File: config.mk
export PLATFORM = asap7
export DESIGN_NAME = wb_regbank
export DESIGN_NICKNAME = d
export VERILOG_FILES = /design/src/rtl/wb_regbank.sv
export SDC_FILE = /design/constraint.sdc
export NUM_CORES = 1
export LEC_CHECK = 0
export BUFFER_PORTS_ARGS = -buffer_cell BUFx2_ASAP7_75t_R
export CAP_MARGIN = 20
export CORE_AREA = 0.5 0.5 15 13.8
export CORNER = TC
export CTS_CLUSTER_SIZE = 28
export DETAILED_ROUTE_END_ITERATION = 7
export DIE_AREA = 0 0 15.5 14.3
export PLACE_DENSITY_LB_ADDON = 0.1
export SLEW_MARGIN = 10
export SYNTH_ARGS = -nofsm -noshare
export SYNTH_HDL_FRONTEND = slang
export SYNTH_SLANG_ARGS = --single-unit
export TNS_END_PERCENT = 10
File: constraint.sdc
# times in ps, capacitances in fF
create_clock -name clk -period 250 [get_ports clk]
set_clock_uncertainty 5 [all_clocks]
set_input_delay 0 -clock clk [delete_from_list [all_inputs] [get_ports clk]]
set_output_delay 0 -clock clk [all_outputs]
set_load 5 [all_outputs]
File: src/rtl/wb_regbank.sv
// Wishbone-style register bank: read-write config registers plus top-indexed read-only status words.
// Optional WB_REGBANK_ERR_EN adds ERR_I for out-of-range accesses and writes to read-only registers.
module wb_regbank #(
  parameter int DATA_W   = 16,
  parameter int NUM_REGS = 8,
  parameter int NUM_RO   = 2,
  parameter int ADDR_W   = 16
) (
  input  logic                                     clk,
  input  logic                                     reset_n,
  input  logic                                     CYC_O,
  input  logic                                     STB_O,
  input  logic                                     WE_O,
  input  logic [ADDR_W-1:0]                        ADR_O,
  input  logic [DATA_W-1:0]                        DAT_O,
  output logic [DATA_W-1:0]                        DAT_I,
  output logic                                     ACK_I,
  input  logic [((NUM_RO > 0) ? NUM_RO*DATA_W : 1)-1:0] status_in,
  output logic [(NUM_REGS-NUM_RO)*DATA_W-1:0]      cfg_out,
  output logic [NUM_REGS-1:0]                      wr_pulse
`ifdef WB_REGBANK_ERR_EN
  ,
  output logic                                     ERR_I
`endif
);

  localparam int NUM_RW = NUM_REGS - NUM_RO;
  localparam logic [0:0] IDLE = 1'b0;
  localparam logic [0:0] RESP = 1'b1;

  logic [0:0]          state_q, state_d;
  logic [DATA_W-1:0]   regs_q [NUM_RW];
  logic [DATA_W-1:0]   regs_d [NUM_RW];
  logic [DATA_W-1:0]   dat_q, dat_d;
  logic                ack_q, ack_d;
  logic [NUM_REGS-1:0] wr_pulse_q, wr_pulse_d;
  logic [DATA_W-1:0]   reg_view [NUM_REGS];
  logic [DATA_W-1:0]   rd_val;
  logic                accept;
`ifdef WB_REGBANK_ERR_EN
  logic                err_q, err_d;
  logic                bad;
`endif

  for (genvar i = 0; i < NUM_RW; i++) begin : g_rw
    assign reg_view[i]                 = regs_q[i];
    assign cfg_out[i*DATA_W +: DATA_W] = regs_q[i];
  end

  if (NUM_RO > 0) begin : g_ro
    for (genvar k = 0; k < NUM_RO; k++) begin : g_word
      assign reg_view[NUM_RW+k] = status_in[k*DATA_W +: DATA_W];
    end
  end else begin : g_no_ro
    logic unused_status;
    assign unused_status = ^status_in;
  end

  always_comb begin
    accept     = (state_q == IDLE) && CYC_O && STB_O;
    state_d    = accept ? RESP : IDLE;
    rd_val     = '0;
    wr_pulse_d = '0;
    // Full-width compare so high address bits never alias onto low registers
    for (int i = 0; i < NUM_REGS; i++) begin
      if (ADR_O == ADDR_W'(i)) rd_val = reg_view[i];
    end
    for (int i = 0; i < NUM_RW; i++) begin
      regs_d[i] = regs_q[i];
      if (accept && WE_O && (ADR_O == ADDR_W'(i))) begin
        regs_d[i]     = DAT_O;
        wr_pulse_d[i] = 1'b1;
      end
    end
    dat_d = (accept && !WE_O) ? rd_val : '0;
`ifdef WB_REGBANK_ERR_EN
    bad   = (ADR_O >= ADDR_W'(NUM_REGS)) || (WE_O && (ADR_O >= ADDR_W'(NUM_RW)));
    ack_d = accept && !bad;
    err_d = accept && bad;
`else
    ack_d = accept;
`endif
  end

  always_ff @(posedge clk) begin
    if (!reset_n) begin
      state_q    <= IDLE;
      dat_q      <= '0;
      ack_q      <= 1'b0;
      wr_pulse_q <= '0;
      for (int i = 0; i < NUM_RW; i++) regs_q[i] <= '0;
`ifdef WB_REGBANK_ERR_EN
      err_q      <= 1'b0;
`endif
    end else begin
      state_q    <= state_d;
      dat_q      <= dat_d;
      ack_q      <= ack_d;
      wr_pulse_q <= wr_pulse_d;
      for (int i = 0; i < NUM_RW; i++) regs_q[i] <= regs_d[i];
`ifdef WB_REGBANK_ERR_EN
      err_q      <= err_d;
`endif
    end
  end

  // A master dropping CYC_O in the response cycle aborts the acknowledge only
  assign ACK_I    = ack_q & CYC_O;
  assign DAT_I    = dat_q;
  assign wr_pulse = wr_pulse_q;
`ifdef WB_REGBANK_ERR_EN
  assign ERR_I    = err_q & CYC_O;
`endif

endmodule

Yosys cells after proc, flatten, opt, wreduce, memory -nomap -nowiden
Memories as Yosys holds them, arrays and structs flattened.
Cells that the tools add are included.
Storage, ports and cells
  memories: 1
  memory bits (writable): 96
  bits in registers: 26
  bits of input ports: 69
  output and inout port bits: 121
Cells by class
  bitwise operators: 8
  equal/unequal tests: 7
  mux-type cells: 29
  reduce and logical (&&, ||, !) cells: 13
Memories
  regs_q: words 6, bits a word 16, rd ports 6, clocked after Yosys merged registers in 0, write ports 6, RTL line 32  | logic [DATA_W-1:0] regs_q [NUM_RW];
Operators with widths (number)
  $mux 16: 20
  $eq 16x3->1 const B: 4
  $eq 16x2->1 const B: 2
  $eq 16x1->1 const B: 1
  $logic_not 16->1: 1
  $logic_and 1x1->1: 10
  $mux 1: 9
  $or 1x1->1: 6
  $reduce_and 2->1: 1
  $and 1x1->1: 1
  $logic_not 1->1: 1
  $not 1->1: 1

Depth between registers and ports, before layout
Gate-level depths: netlist of run 1.
  word-level depth: 9
  depth in mapped cells: 9

Least setup slack after synthesis of run 1
OpenSTA, ideal clock, no wires.
  path kind: input-to-reg
  start: input ADR_O[9]
  end: memory regs_q[1][11]
  stages: 8
  library setup time: 20.1 ps
  setup slack: -29.3 ps
  data arrival time: 254.2 ps
  cells stage by stage: OR4x2 -> OR3x2 -> OR3x2 -> OR2x2 -> BUFx6f -> BUFx6f -> NAND2x1 -> OA211x2
RTL lines
  start: declaration: RTL line 14  | input logic [ADDR_W-1:0] ADR_O,
  end: declaration: RTL line 32

==> results of run 1 <==
==> layout by cell type, fill, tap and decap left out, types with 4 or more instances in the layout <==
cell type / Yosys / layout
BUFx2: 44 / 353
INVx1: 153 / 152
DFFHQNx1: 119 / 119
OA211x2: 102 / 102
NAND2x1: 68 / 65
BUFx3: 5 / 38
AO21x1: 37 / 37
BUFx6f: 2 / 22
NOR2x1: 18 / 18
BUFx10: 0 / 17
AO32x1: 14 / 14
AO221x1: 13 / 13
AOI211x1: 13 / 13
OAI22x1: 12 / 12
OA222x2: 11 / 11
AND2x2: 8 / 8
OR3x1: 10 / 7
AND4x1: 6 / 6
BUFx24: 0 / 6
OR3x2: 2 / 5
OR4x1: 5 / 5
AO22x1: 5 / 5
OR2x2: 4 / 4
INVx5: 0 / 4
==> report_power, final <==
| group | total, µW | switching (µW) | leakage (µW) | internal [µW] |
|---|---|---|---|---|
| clock network | 828 | 265 | 0.0106 | 563 |
| logic | 93.8 | 42.9 | 0.0968 | 50.8 |
| registers | 566 | 0.107 | 0.0260 | 566 |
==> cells by family (layout without fill, tap and decap cells) <==
group | Yosys count | in the layout | share of synthesized area (%)
flip-flops | 119 | 119 | 41.6
other | 1 | 2 | 0.0524
buffers and inverters | 205 | 599 | 13.0
AO/OA/AOI/OAI | 213 | 213 | 31.1
AND/OR/NAND/NOR | 131 | 131 | 14.2
==> repair_timing <==
| action | 4_1_cts | 5_1_grt |
|---|---|---|
| endpoints found under the hold margin | 119 | 0 |
| endpoints found under the setup margin | 46 | 51 |
| cloned | 3 | 1 |
| hold buffers | 164 | 0 |
| pin swaps | 3 | 3 |
| setup buffers | 1 | 0 |
| gates resized for setup | 11 | 4 |
==> stage by stage <==
stage / instances / TNS [ps] / power [µW] / setup WS, ps / util [%]
after floorplan: 670 / -1384 / 607 / -26.9 / -
after global placement: 961 / -2050 / 639 / -31.1 / 53.5
after detailed placement: 961 / -2254 / 640 / -35.9 / 53.5
after CTS: 1161 / 0 / 1490 / 2.39 / 63.9
after global routing: 1162 / -119 / 1510 / -5.09 / 64.0
final: 1162 / -25.3 / 1490 / -2.43 / 64.0
==> cell type report <==
| class | count | share of cell area [%] |
|---|---|---|
| clock buffer | 26 | 5.27 |
| clock inverter | 6 | 0.657 |
| inverter | 153 | 5.49 |
| multi-input combinational | 344 | 31.2 |
| sequential | 119 | 28.4 |
| tap | 98 | 2.34 |
| tie | 2 | 0.0717 |
| timing repair buffer | 414 | 26.5 |
==> metal layers <==
layer  GRT usage, %  vias to the layer above  wire [µm]
M1                -                     3063          -
M4             4.22                      147        317
M3             26.0                      633       1170
M6                0                        0          0
M5             3.71                        0         90
M2             34.2                     4198       1020
M7                0                        -          0
==> flip-flops by register name, summed over array words and instances (netlist names) <==
signal	flops
regs_q	96
DAT_I	16
state_q	1
wr_pulse	6
==> worst max-delay path, cell delays in order, from the launching register on <==
cell and delay (ps):
DFFHQNx1 55, AND4x1 42, INVx2 16, OR3x2 43, BUFx6f 29, NAND2x1 14
OA211x2 29
==> how the worst max path moves through the flow <==
stage	slack, ps	to	depth (start not counted)	from
floorplan	-27	regs_q[1][9]	8	ADR_O[12]
global placement	-31	DAT_I[14]	8	ADR_O[12]
detailed placement	-36	DAT_I[7]	8	ADR_O[12]
CTS	2	regs_q[4][12]	6	state_q
global route	-5	regs_q[0][7]	6	state_q
finish	-2	regs_q[4][12]	6	state_q
==> flow_summary_export.csv, run 1 <==
group,metric,value,unit
yosys,synth.top_cell.area_share,41.6,%
yosys,synthTopCellsByArea,"DFFHQNx1 (42%), OA211x2 (14%), INVx1 (8.0%)",
timing,min_period,252,ps
yosys,syn_area,83.5,µm²
timing,hold_viol_final,0,
timing,drv_slew,0,
timing,max_freq,3960,MHz
setup_path,r2r-end,"regs_q[4][12]",
setup_path,r2r_cells,6,
clock_tree,cts.path.max_buffers,2,
place,dp_hpwl,1790,µm
run_status,status,"complete, but fails checks",
cells_and_area,drive_gt1_share,54.9,%
cells_and_area,syn2layout_area_growth,46.2,%
routing,ant_nets,0,
routing,routed_wl,2590,µm
global_route,grt_start_max_net_pins,103,
cells_and_area,multi_input_area,38.1,µm²
run,maxCapViolCount,0,
run_status,failed_checks,"setup timing",
die,core-area,191,µm²
timing,hold_ws,1.52,ps
worst_hold_path,holdCritStartpoint,"DAT_O[2]",
place,dpl-instance-area,102,µm²
timing,setup-violations-final,25,
routing,initialDrtViolationCount,197,
routing,first_pass_iters,5,
clock_tree,insertion_delay,84,ps
global_route,grt_pass1_vias,7536,
worst_hold_path,hp-class,"input pin to register",
clock_tree,cts_buffers,17,
timing,worstMarginPinSlew,162,ps
setup_path,start_kind,"register",
routing,vias,8041,
setup_path,end_kind,"register",
global_route,overflow,0,
cells_and_area,register_area,34.7,µm²
timing,worst_slack,-2.43,ps
yosys,synth_top_area_cell,"DFFHQNx1",
cells_and_area,antenna_cells,0,
clock_tree,cts.sinks,119,
die,dieArea,222,µm²
setup_path,r2r-start,"state_q",
routing,drc,0,
timing,rsz0062_at_grt,"yes",
power_and_ir_drop,power_density,12200,nW/µm²
routing,wl_per_cell,2.23,µm
die,rows,49,
yosys,synthFlopType,"DFFHQNx1",
yosys,syn_area_per_cell,0.125,µm²
die,initial_core_util,43.8,%
setup_path,worstSetupPathType,"register to register",
yosys,yosysMostFrequentCell,"INVx1",
clock_tree,cts_htree_levels,4,
die,die_h,14.3,µm
global_route,grt_use_total,13.9,%
setup_path,rrSetupSlack,-2,ps
worst_hold_path,min_to,"regs_q[4][2]",
yosys,syn_inst,669,
power_and_ir_drop,ir_worst_vdd,4710,µV
yosys,synth.distinct_cells,31,
place,finalWeightedCongestion,0.596,
setup_path,required,315,ps
timing,relSlewSlack,49.4,%
worst_hold_path,hold_depth,5,
clock_tree,tritoncts,"done",
place,port_buffers,187,
yosys,ys.warnings.count,1,
yosys,synthTopCellsByCount,"INVx1 (153), DFFHQNx1 (119), OA211x2 (102)",
global_route,grt_first_pass_wirelength,3890,µm
routing,viasPerCell,6.92,
die,die_width,15.5,µm
setup_path,cp_max_fo,12,
yosys,yosysSeqAreaShare,41.6,%
cells_and_area,fillers,1052,
clock_tree,path_clk_slew,16,ps
clock_tree,root_buffer,"BUFx4",
cells_and_area,final_net_count,1120,
power_and_ir_drop,cellLeakagePower,0.133,µW
yosys,async_flop_share,0,%
yosys,synth_seq_cells,119,
die,ios,190,
setup_path,worst_ep_arrival_time,317,ps
timing,fin_crit_sh,101,%
cells_and_area,finish.instance_area,122,µm²
Power figures use the tool's default switching activity.
==> inputs of run 2 (changes only) <==
--- a/config.mk
+++ b/config.mk
@@ -12,7 +12,8 @@
 export CTS_CLUSTER_SIZE = 28
 export DETAILED_ROUTE_END_ITERATION = 7
 export DIE_AREA = 0 0 15.5 14.3
-export PLACE_DENSITY_LB_ADDON = 0.1
+export PLACE_DENSITY = 0.82
+export SKIP_LAST_GASP = 1
 export SLEW_MARGIN = 10
 export SYNTH_ARGS = -nofsm -noshare
 export SYNTH_HDL_FRONTEND = slang
==> flow_summary_export.csv, run 2 (same netlist as run 1, synthesis figures left out) <==
group,metric,value,unit
run_status,status,"complete, but fails checks",
run_status,failed_checks,"setup timing",
die,initial_core_util,43.8,%
setup_path,required,309,ps
routing,first_pass_iters,4,
timing,min_period,251,ps
place,dp_cells,962,
power_and_ir_drop,ir_worst_vdd,4110,µV
power_and_ir_drop,switchingPower,277,µW
global_route,grt_use_total,13.4,%
timing,relSlewSlack,52.0,%
power_and_ir_drop,cellLeakagePower,0.131,µW
timing,fin_crit_sh,100,%
global_route,grt_pass1_vias,7685,
die,rows,49,
power_and_ir_drop,p_seq_share,43.0,%
place,port_buffers,187,
cells_and_area,layout_common_cells,"BUFx2 (368), INVx1 (152), DFFHQNx1 (119)",
cells_and_area,regMostFlops,"regs_q",
setup_path,worstPathCellList,"BUFx2 > BUFx2 > OR4x2 > BUFx2 > OR3x2 > OR4x1 > BUFx3 > OA222x2 > AOI211x1 > BUFx2",
routing,routed_wl,2500,µm
power_and_ir_drop,p_total,1320,µW
cells_and_area,final_common_cell,"BUFx2",
timing,setup-violations-final,2,
clock_tree,tritoncts,"done",
setup_path,end_kind,"register",
power_and_ir_drop,switching_share,21.0,%
setup_path,r2r_cells,5,
setup_path,start_kind,"input pin",
cells_and_area,largest_register_ffs,96,
timing,worst_slack,-1.19,ps
routing,viasPerCell,6.95,
global_route,grt_first_pass_wirelength,3770,µm
die,die_h,14.3,µm
clock_tree,cts_htree_levels,4,
setup_path,critPathMaxStageDelay,58,ps
place,finalWeightedCongestion,0.581,
power_and_ir_drop,power_density,10900,nW/µm²
timing,hold_ws,2.66,ps
clock_tree,postCtsSetupRepairBufs,0,
clock_tree,insertion_delay,83,ps
cells_and_area,antenna_cells,0,
routing,wl_per_cell,2.13,µm
cells_and_area,final_net_count,1135,
die,die_width,15.5,µm
cells_and_area,syn2layout_area_growth,44.9,%
setup_path,slowest_stage,"OR4x1",
clock_tree,cts.sinks,119,
clock_tree,path_clk_slew,14,ps
routing,vias,8167,
worst_hold_path,hp-class,"input pin to register",
cells_and_area,drive_gt1_share,55.2,%
run,maxCapViolCount,0,
global_route,grt_start_max_net_pins,103,
routing,drc,0,
setup_path,cp_max_fo,7,
setup_path,worstSetupPathType,"input pin to register",
die,core-area,191,µm²
timing,max_freq,3980,MHz
routing,initialDrtViolationCount,211,
cells_and_area,fillers,923,
clock_tree,cts.path.max_buffers,2,
clock_tree,cts_buffers,17,
global_route,overflow,0,
power_and_ir_drop,clkPwrFrac,49.6,%
setup_path,worst_ep_arrival_time,311,ps
place,dp_hpwl,1670,µm
cells_and_area,final_cells,1175,
setup_path,critPathMostFrequentCell,"BUFx2",
power_and_ir_drop,p_int,1040,µW
worst_hold_path,hold_depth,5,
die,dieArea,222,µm²
die,ios,190,
clock_tree,root_buffer,"BUFx4",
timing,hold_viol_final,0,
routing,ant_nets,0,
timing,worstMarginPinSlew,154,ps
timing,rsz0062_at_grt,"yes",
power_and_ir_drop,comb_power_share,7.4,%
timing,drv_slew,0,
run 2: cell count changes in the layout (fill, tap and decap cells not counted), moves of 3 or more:
cell,previous run,this run
BUFx3,38,42
BUFx24,6,1
BUFx6f,22,18
INVx3,1,4
INVx5,4,0
BUFx2,353,368
BUFx10,17,20
run 2: power by group through the flow:
stage / Combinational (µW) / Sequential, µW / Clock, µW
detailed placement: 54.7 / 584 / 0
global placement: 54.6 / 584 / 0
floorplan: 23.3 / 584 / 0
global route: 101 / 567 / 673
CTS: 93.6 / 568 / 654
finish: 97.1 / 567 / 655
run 2: critical path, delay by kind of cell:
family	cells	cell delay [ps]
AOI/OAI and AO/OA	2	51
buffers and inverters	5	115
and+or+nand+nor	3	141
run 2: repair_timing:
item	4_1_cts	5_1_grt
pin swaps	0	2
setup endpoints to repair	6	55
resized for setup	0	11
endpoints found under the hold margin	119	11
cloned	0	3
hold buffers	176	4
run 2: through the flow:
stage | setup WS [ps] | setup TNS, ps | cell area, µm² | util (%)
after floorplan | -26.9 | -1384 | 83.8 | -
after global placement | -24.4 | -1902 | 102 | 53.5
after detailed placement | -28.8 | -2059 | 102 | 53.5
after CTS | -3.07 | -11.3 | 120 | 63.0
after global routing | -4.42 | -102 | 121 | 63.4
final | -1.19 | -1.77 | 121 | 63.4
run 2: cell type report:
cell class                 instances  area (µm²)  share of cell area (%)
clock buffer                      26        5.09                    4.21
clock inverter                     4       0.292                   0.241
inverter                         153        6.71                    5.54
multi-input combinational        344        38.0                    31.4
sequential                       119        34.7                    28.7
tap                               98        2.86                    2.36
tie                                2      0.0875                  0.0723
timing repair buffer             429        33.2                    27.5
run 2: worst paths after layout:
| kind | from | slack (ps) | endpoint |
|---|---|---|---|
| max | ADR_O[9] | -1 | DAT_I[11] |
| max reg2reg | state_q | 1 | regs_q[3][7] |
| min | DAT_O[4] | 3 | regs_q[1][4] |
| min reg2reg | regs_q[5][5] | 68 | DAT_I[5] |
run 2: metal layers:
| metal | track usage [%] | routed length, µm |
|---|---|---|
| M5 | 3.29 | 76 |
| M4 | 4.41 | 346 |
| M2 | 29.8 | 840 |
| M3 | 27.6 | 1230 |
| M6 | 0 | 2 |
| M7 | 0 | 0 |
==> inputs of run 3 (changes only) <==
==> config.mk (replaced) <==
export PLATFORM = asap7
export DESIGN_NAME = wb_regbank
export DESIGN_NICKNAME = d
export VERILOG_FILES = /design/src/rtl/wb_regbank.sv
export SDC_FILE = /design/constraint.sdc
export NUM_CORES = 1
export LEC_CHECK = 0
export ABC_AREA = 1
export BUFFER_PORTS_ARGS = -buffer_cell BUFx2_ASAP7_75t_R
export CAP_MARGIN = 20
export CORE_AREA = 0.5 0.5 15.8 14.5
export CORNER = TC
export CTS_CLUSTER_SIZE = 28
export DETAILED_ROUTE_END_ITERATION = 7
export DIE_AREA = 0 0 16.3 15
export PLACE_DENSITY = 0.81
export SKIP_LAST_GASP = 1
export SYNTH_ARGS = -nofsm -noshare
export SYNTH_HDL_FRONTEND = slang
export SYNTH_SLANG_ARGS = --single-unit
export TNS_END_PERCENT = 10
==> flow_summary_export.csv, run 3 <==
group,metric,value,unit
run_status,status,"completed",
timing,rsz0062_at_grt,"yes",
die,ios,190,
timing,hold_ws,2.50,ps
power_and_ir_drop,ir_worst_vdd,4660,µV
place,dp_worst_setup_slack,-0.138,ps
routing,dr_wl_m4,323,µm
yosys,synth_top_area_cell,"DFFHQNx1",
routing,routed_wl,2480,µm
yosys,async_flop_share,0,%
timing,max_freq,4040,MHz
power_and_ir_drop,cellLeakagePower,0.136,µW
die,rows,51,
yosys,synth.distinct_cells,27,
timing,fin_crit_sh,99.0,%
routing,drc,0,
routing,viasPerCell,6.66,
yosys,synthTopCellsByCount,"INVx1 (128), DFFHQNx1 (119), NAND2x1 (105)",
die,die_h,15,µm
timing,drv_slew,0,
clock_tree,cts_htree_levels,4,
cells_and_area,syn2layout_area_growth,40.3,%
timing,relSlewSlack,64.2,%
cells_and_area,finish.instance_area,130,µm²
setup_path,worstSetupPathType,"register to register",
setup_path,worstPathCellList,"AND4x2 > BUFx3 > NAND2x1 > BUFx6f > NAND2x1 > OA211x2",
worst_hold_path,hp-class,"input pin to register",
routing,ant_nets,0,
clock_tree,path_clk_slew,14,ps
routing,initialDrtViolationCount,235,
setup_path,worst_ep_arrival_time,312,ps
setup_path,critPathMostFrequentCell,"NAND2x1",
setup_path,critPathMaxStageDelay,55,ps
yosys,synth_seq_cells,119,
cells_and_area,final_core_util,61.9,%
setup_path,rrSetupSlack,3,ps
routing,drt-m2-wl,945,µm
routing,route.m3.wl,1130,µm
die,die_width,16.3,µm
global_route,overflow,0,
place,dpl-instance-area,111,µm²
place,finalWeightedCongestion,0.564,
yosys,ys.warnings.count,1,
clock_tree,cts.path.max_buffers,2,
routing,first_pass_iters,4,
cells_and_area,regMostFlops,"regs_q",
die,core-area,210,µm²
yosys,syn_area_per_cell,0.130,µm²
yosys,synthTopCellsByArea,"DFFHQNx1 (38%), NAND3x1 (12%), OA211x2 (10%)",
run,maxCapViolCount,0,
global_route,grt_first_pass_wirelength,3780,µm
cells_and_area,antenna_cells,0,
cells_and_area,final_common_cell,"BUFx2",
cells_and_area,layout_common_cells,"BUFx2 (381), INVx1 (128), DFFHQNx1 (119)",
timing,setup-violations-final,0,
setup_path,cp_max_fo,15,
clock_tree,insertion_delay,84,ps
global_route,grt_pass1_vias,7544,
power_and_ir_drop,power_density,9760,nW/µm²
timing,hold_viol_final,0,
place,dp_hpwl,1740,µm
clock_tree,tritoncts,"done",
clock_tree,root_buffer,"BUFx4",
cells_and_area,largest_register_ffs,96,
die,dieArea,245,µm²
routing,vias,8124,
setup_path,start_kind,"register",
global_route,grt_use_total,12.4,%
setup_path,slowest_stage,"DFFHQNx1",
timing,tns,0,ps
setup_path,end_kind,"register",
timing,worstMarginPinSlew,115,ps
timing,worst_slack,2.56,ps
yosys,yosysMostFrequentCell,"INVx1",
die,initial_core_util,44.1,%
timing,min_period,247,ps
place,port_buffers,187,
yosys,synth.top_cell.area_share,37.5,%
clock_tree,cts.sinks,119,
global_route,grt_start_max_net_pins,83,
yosys,yosysSeqAreaShare,37.5,%
setup_path,required,314,ps
yosys,synthFlopType,"DFFHQNx1",
routing,wl_per_cell,2.04,µm
clock_tree,cts_buffers,17,
cells_and_area,drive_gt1_share,50.5,%
cells_and_area,final_net_count,1173,
yosys,syn_inst,710,
yosys,syn_area,92.5,µm²
run 3: cell types whose count changed after synthesis, sizes merged, moves of 13 or more:
| cell | change |
|---|---|
| OAI21 | +15 |
| NAND2 | +45 |
| AO32 | -14 |
| NOR2 | +34 |
| NAND3 | +67 |
| AOI21 | +15 |
| OA211 | -22 |
| AO21 | -37 |
| AO221 | -13 |
| INV | -21 |
| AOI22 | +13 |
run 3: timing repair:
action | in CTS | in global routing
endpoints found under the hold margin | 119 | 0
setup buffers | 0 | 2
hold buffers | 189 | 0
pin swaps | 0 | 1
gates resized for setup | 1 | 1
endpoints found under the setup margin | 1 | 4
run 3: per-stage QoR:
step	power (µW)	std cells
after floorplan	605	711
final	1270	1219
after global routing	1290	1219
after global placement	638	996
after CTS	1270	1217
after detailed placement	638	996
run 3: power breakdown:
group	leakage [µW]	switching (µW)	internal, µW
registers	0.0260	0.107	567
logic	0.103	43.8	45.6
clock network	0.00703	238	371
total	0.136	282	984
run 3: cell type report:
cell class	count	area, µm²
Fill cell	1022	80.0
Multi-Input combinational cell	412	48.3
Sequential cell	119	34.7
Timing Repair Buffer	420	32.8
Inverter	132	5.86
Clock buffer	27	4.58
Tap cell	102	2.97
Clock inverter	5	0.408
Tie cell	2	0.0875
run 3: worst max-delay path: cells and delay by family, from the launching register on:
| kind | cells | cell delay, ps |
|---|---|---|
| compound gates | 1 | 28 |
| buf+inv | 2 | 56 |
| flops | 1 | 55 |
| simple gates | 3 | 83 |
run 3: cells by family (layout without fill, tap and decap cells):
kind of cell / after synthesis / after routing / synth area share (%)
flip-flops: 119 / 119 / 37.5
other: 1 / 2 / 0.0473
buffers and inverters: 178 / 584 / 10.2
AND/OR/NAND/NOR: 245 / 245 / 29.6
AO/OA/AOI/OAI: 167 / 167 / 22.6
run 3: worst paths after layout:
path / from / end / cells after the start
hold reg to reg: regs_q[1][0] / regs_q[1][0] / 1
setup reg to reg: state_q / regs_q[4][7] / 6
setup / recovery: state_q / regs_q[4][7] / 6
hold / removal: status_in[6] / DAT_I[6] / 7
run 3: per-layer routing:
metal,up-vias,share of wire (%),global-route usage [%]
M4,121,13,4.14
M5,0,3.5,3.30
M2,4280,38,30.0
M1,3119,-,-
M7,-,0,0
M3,604,45,23.1
M6,0,0,0
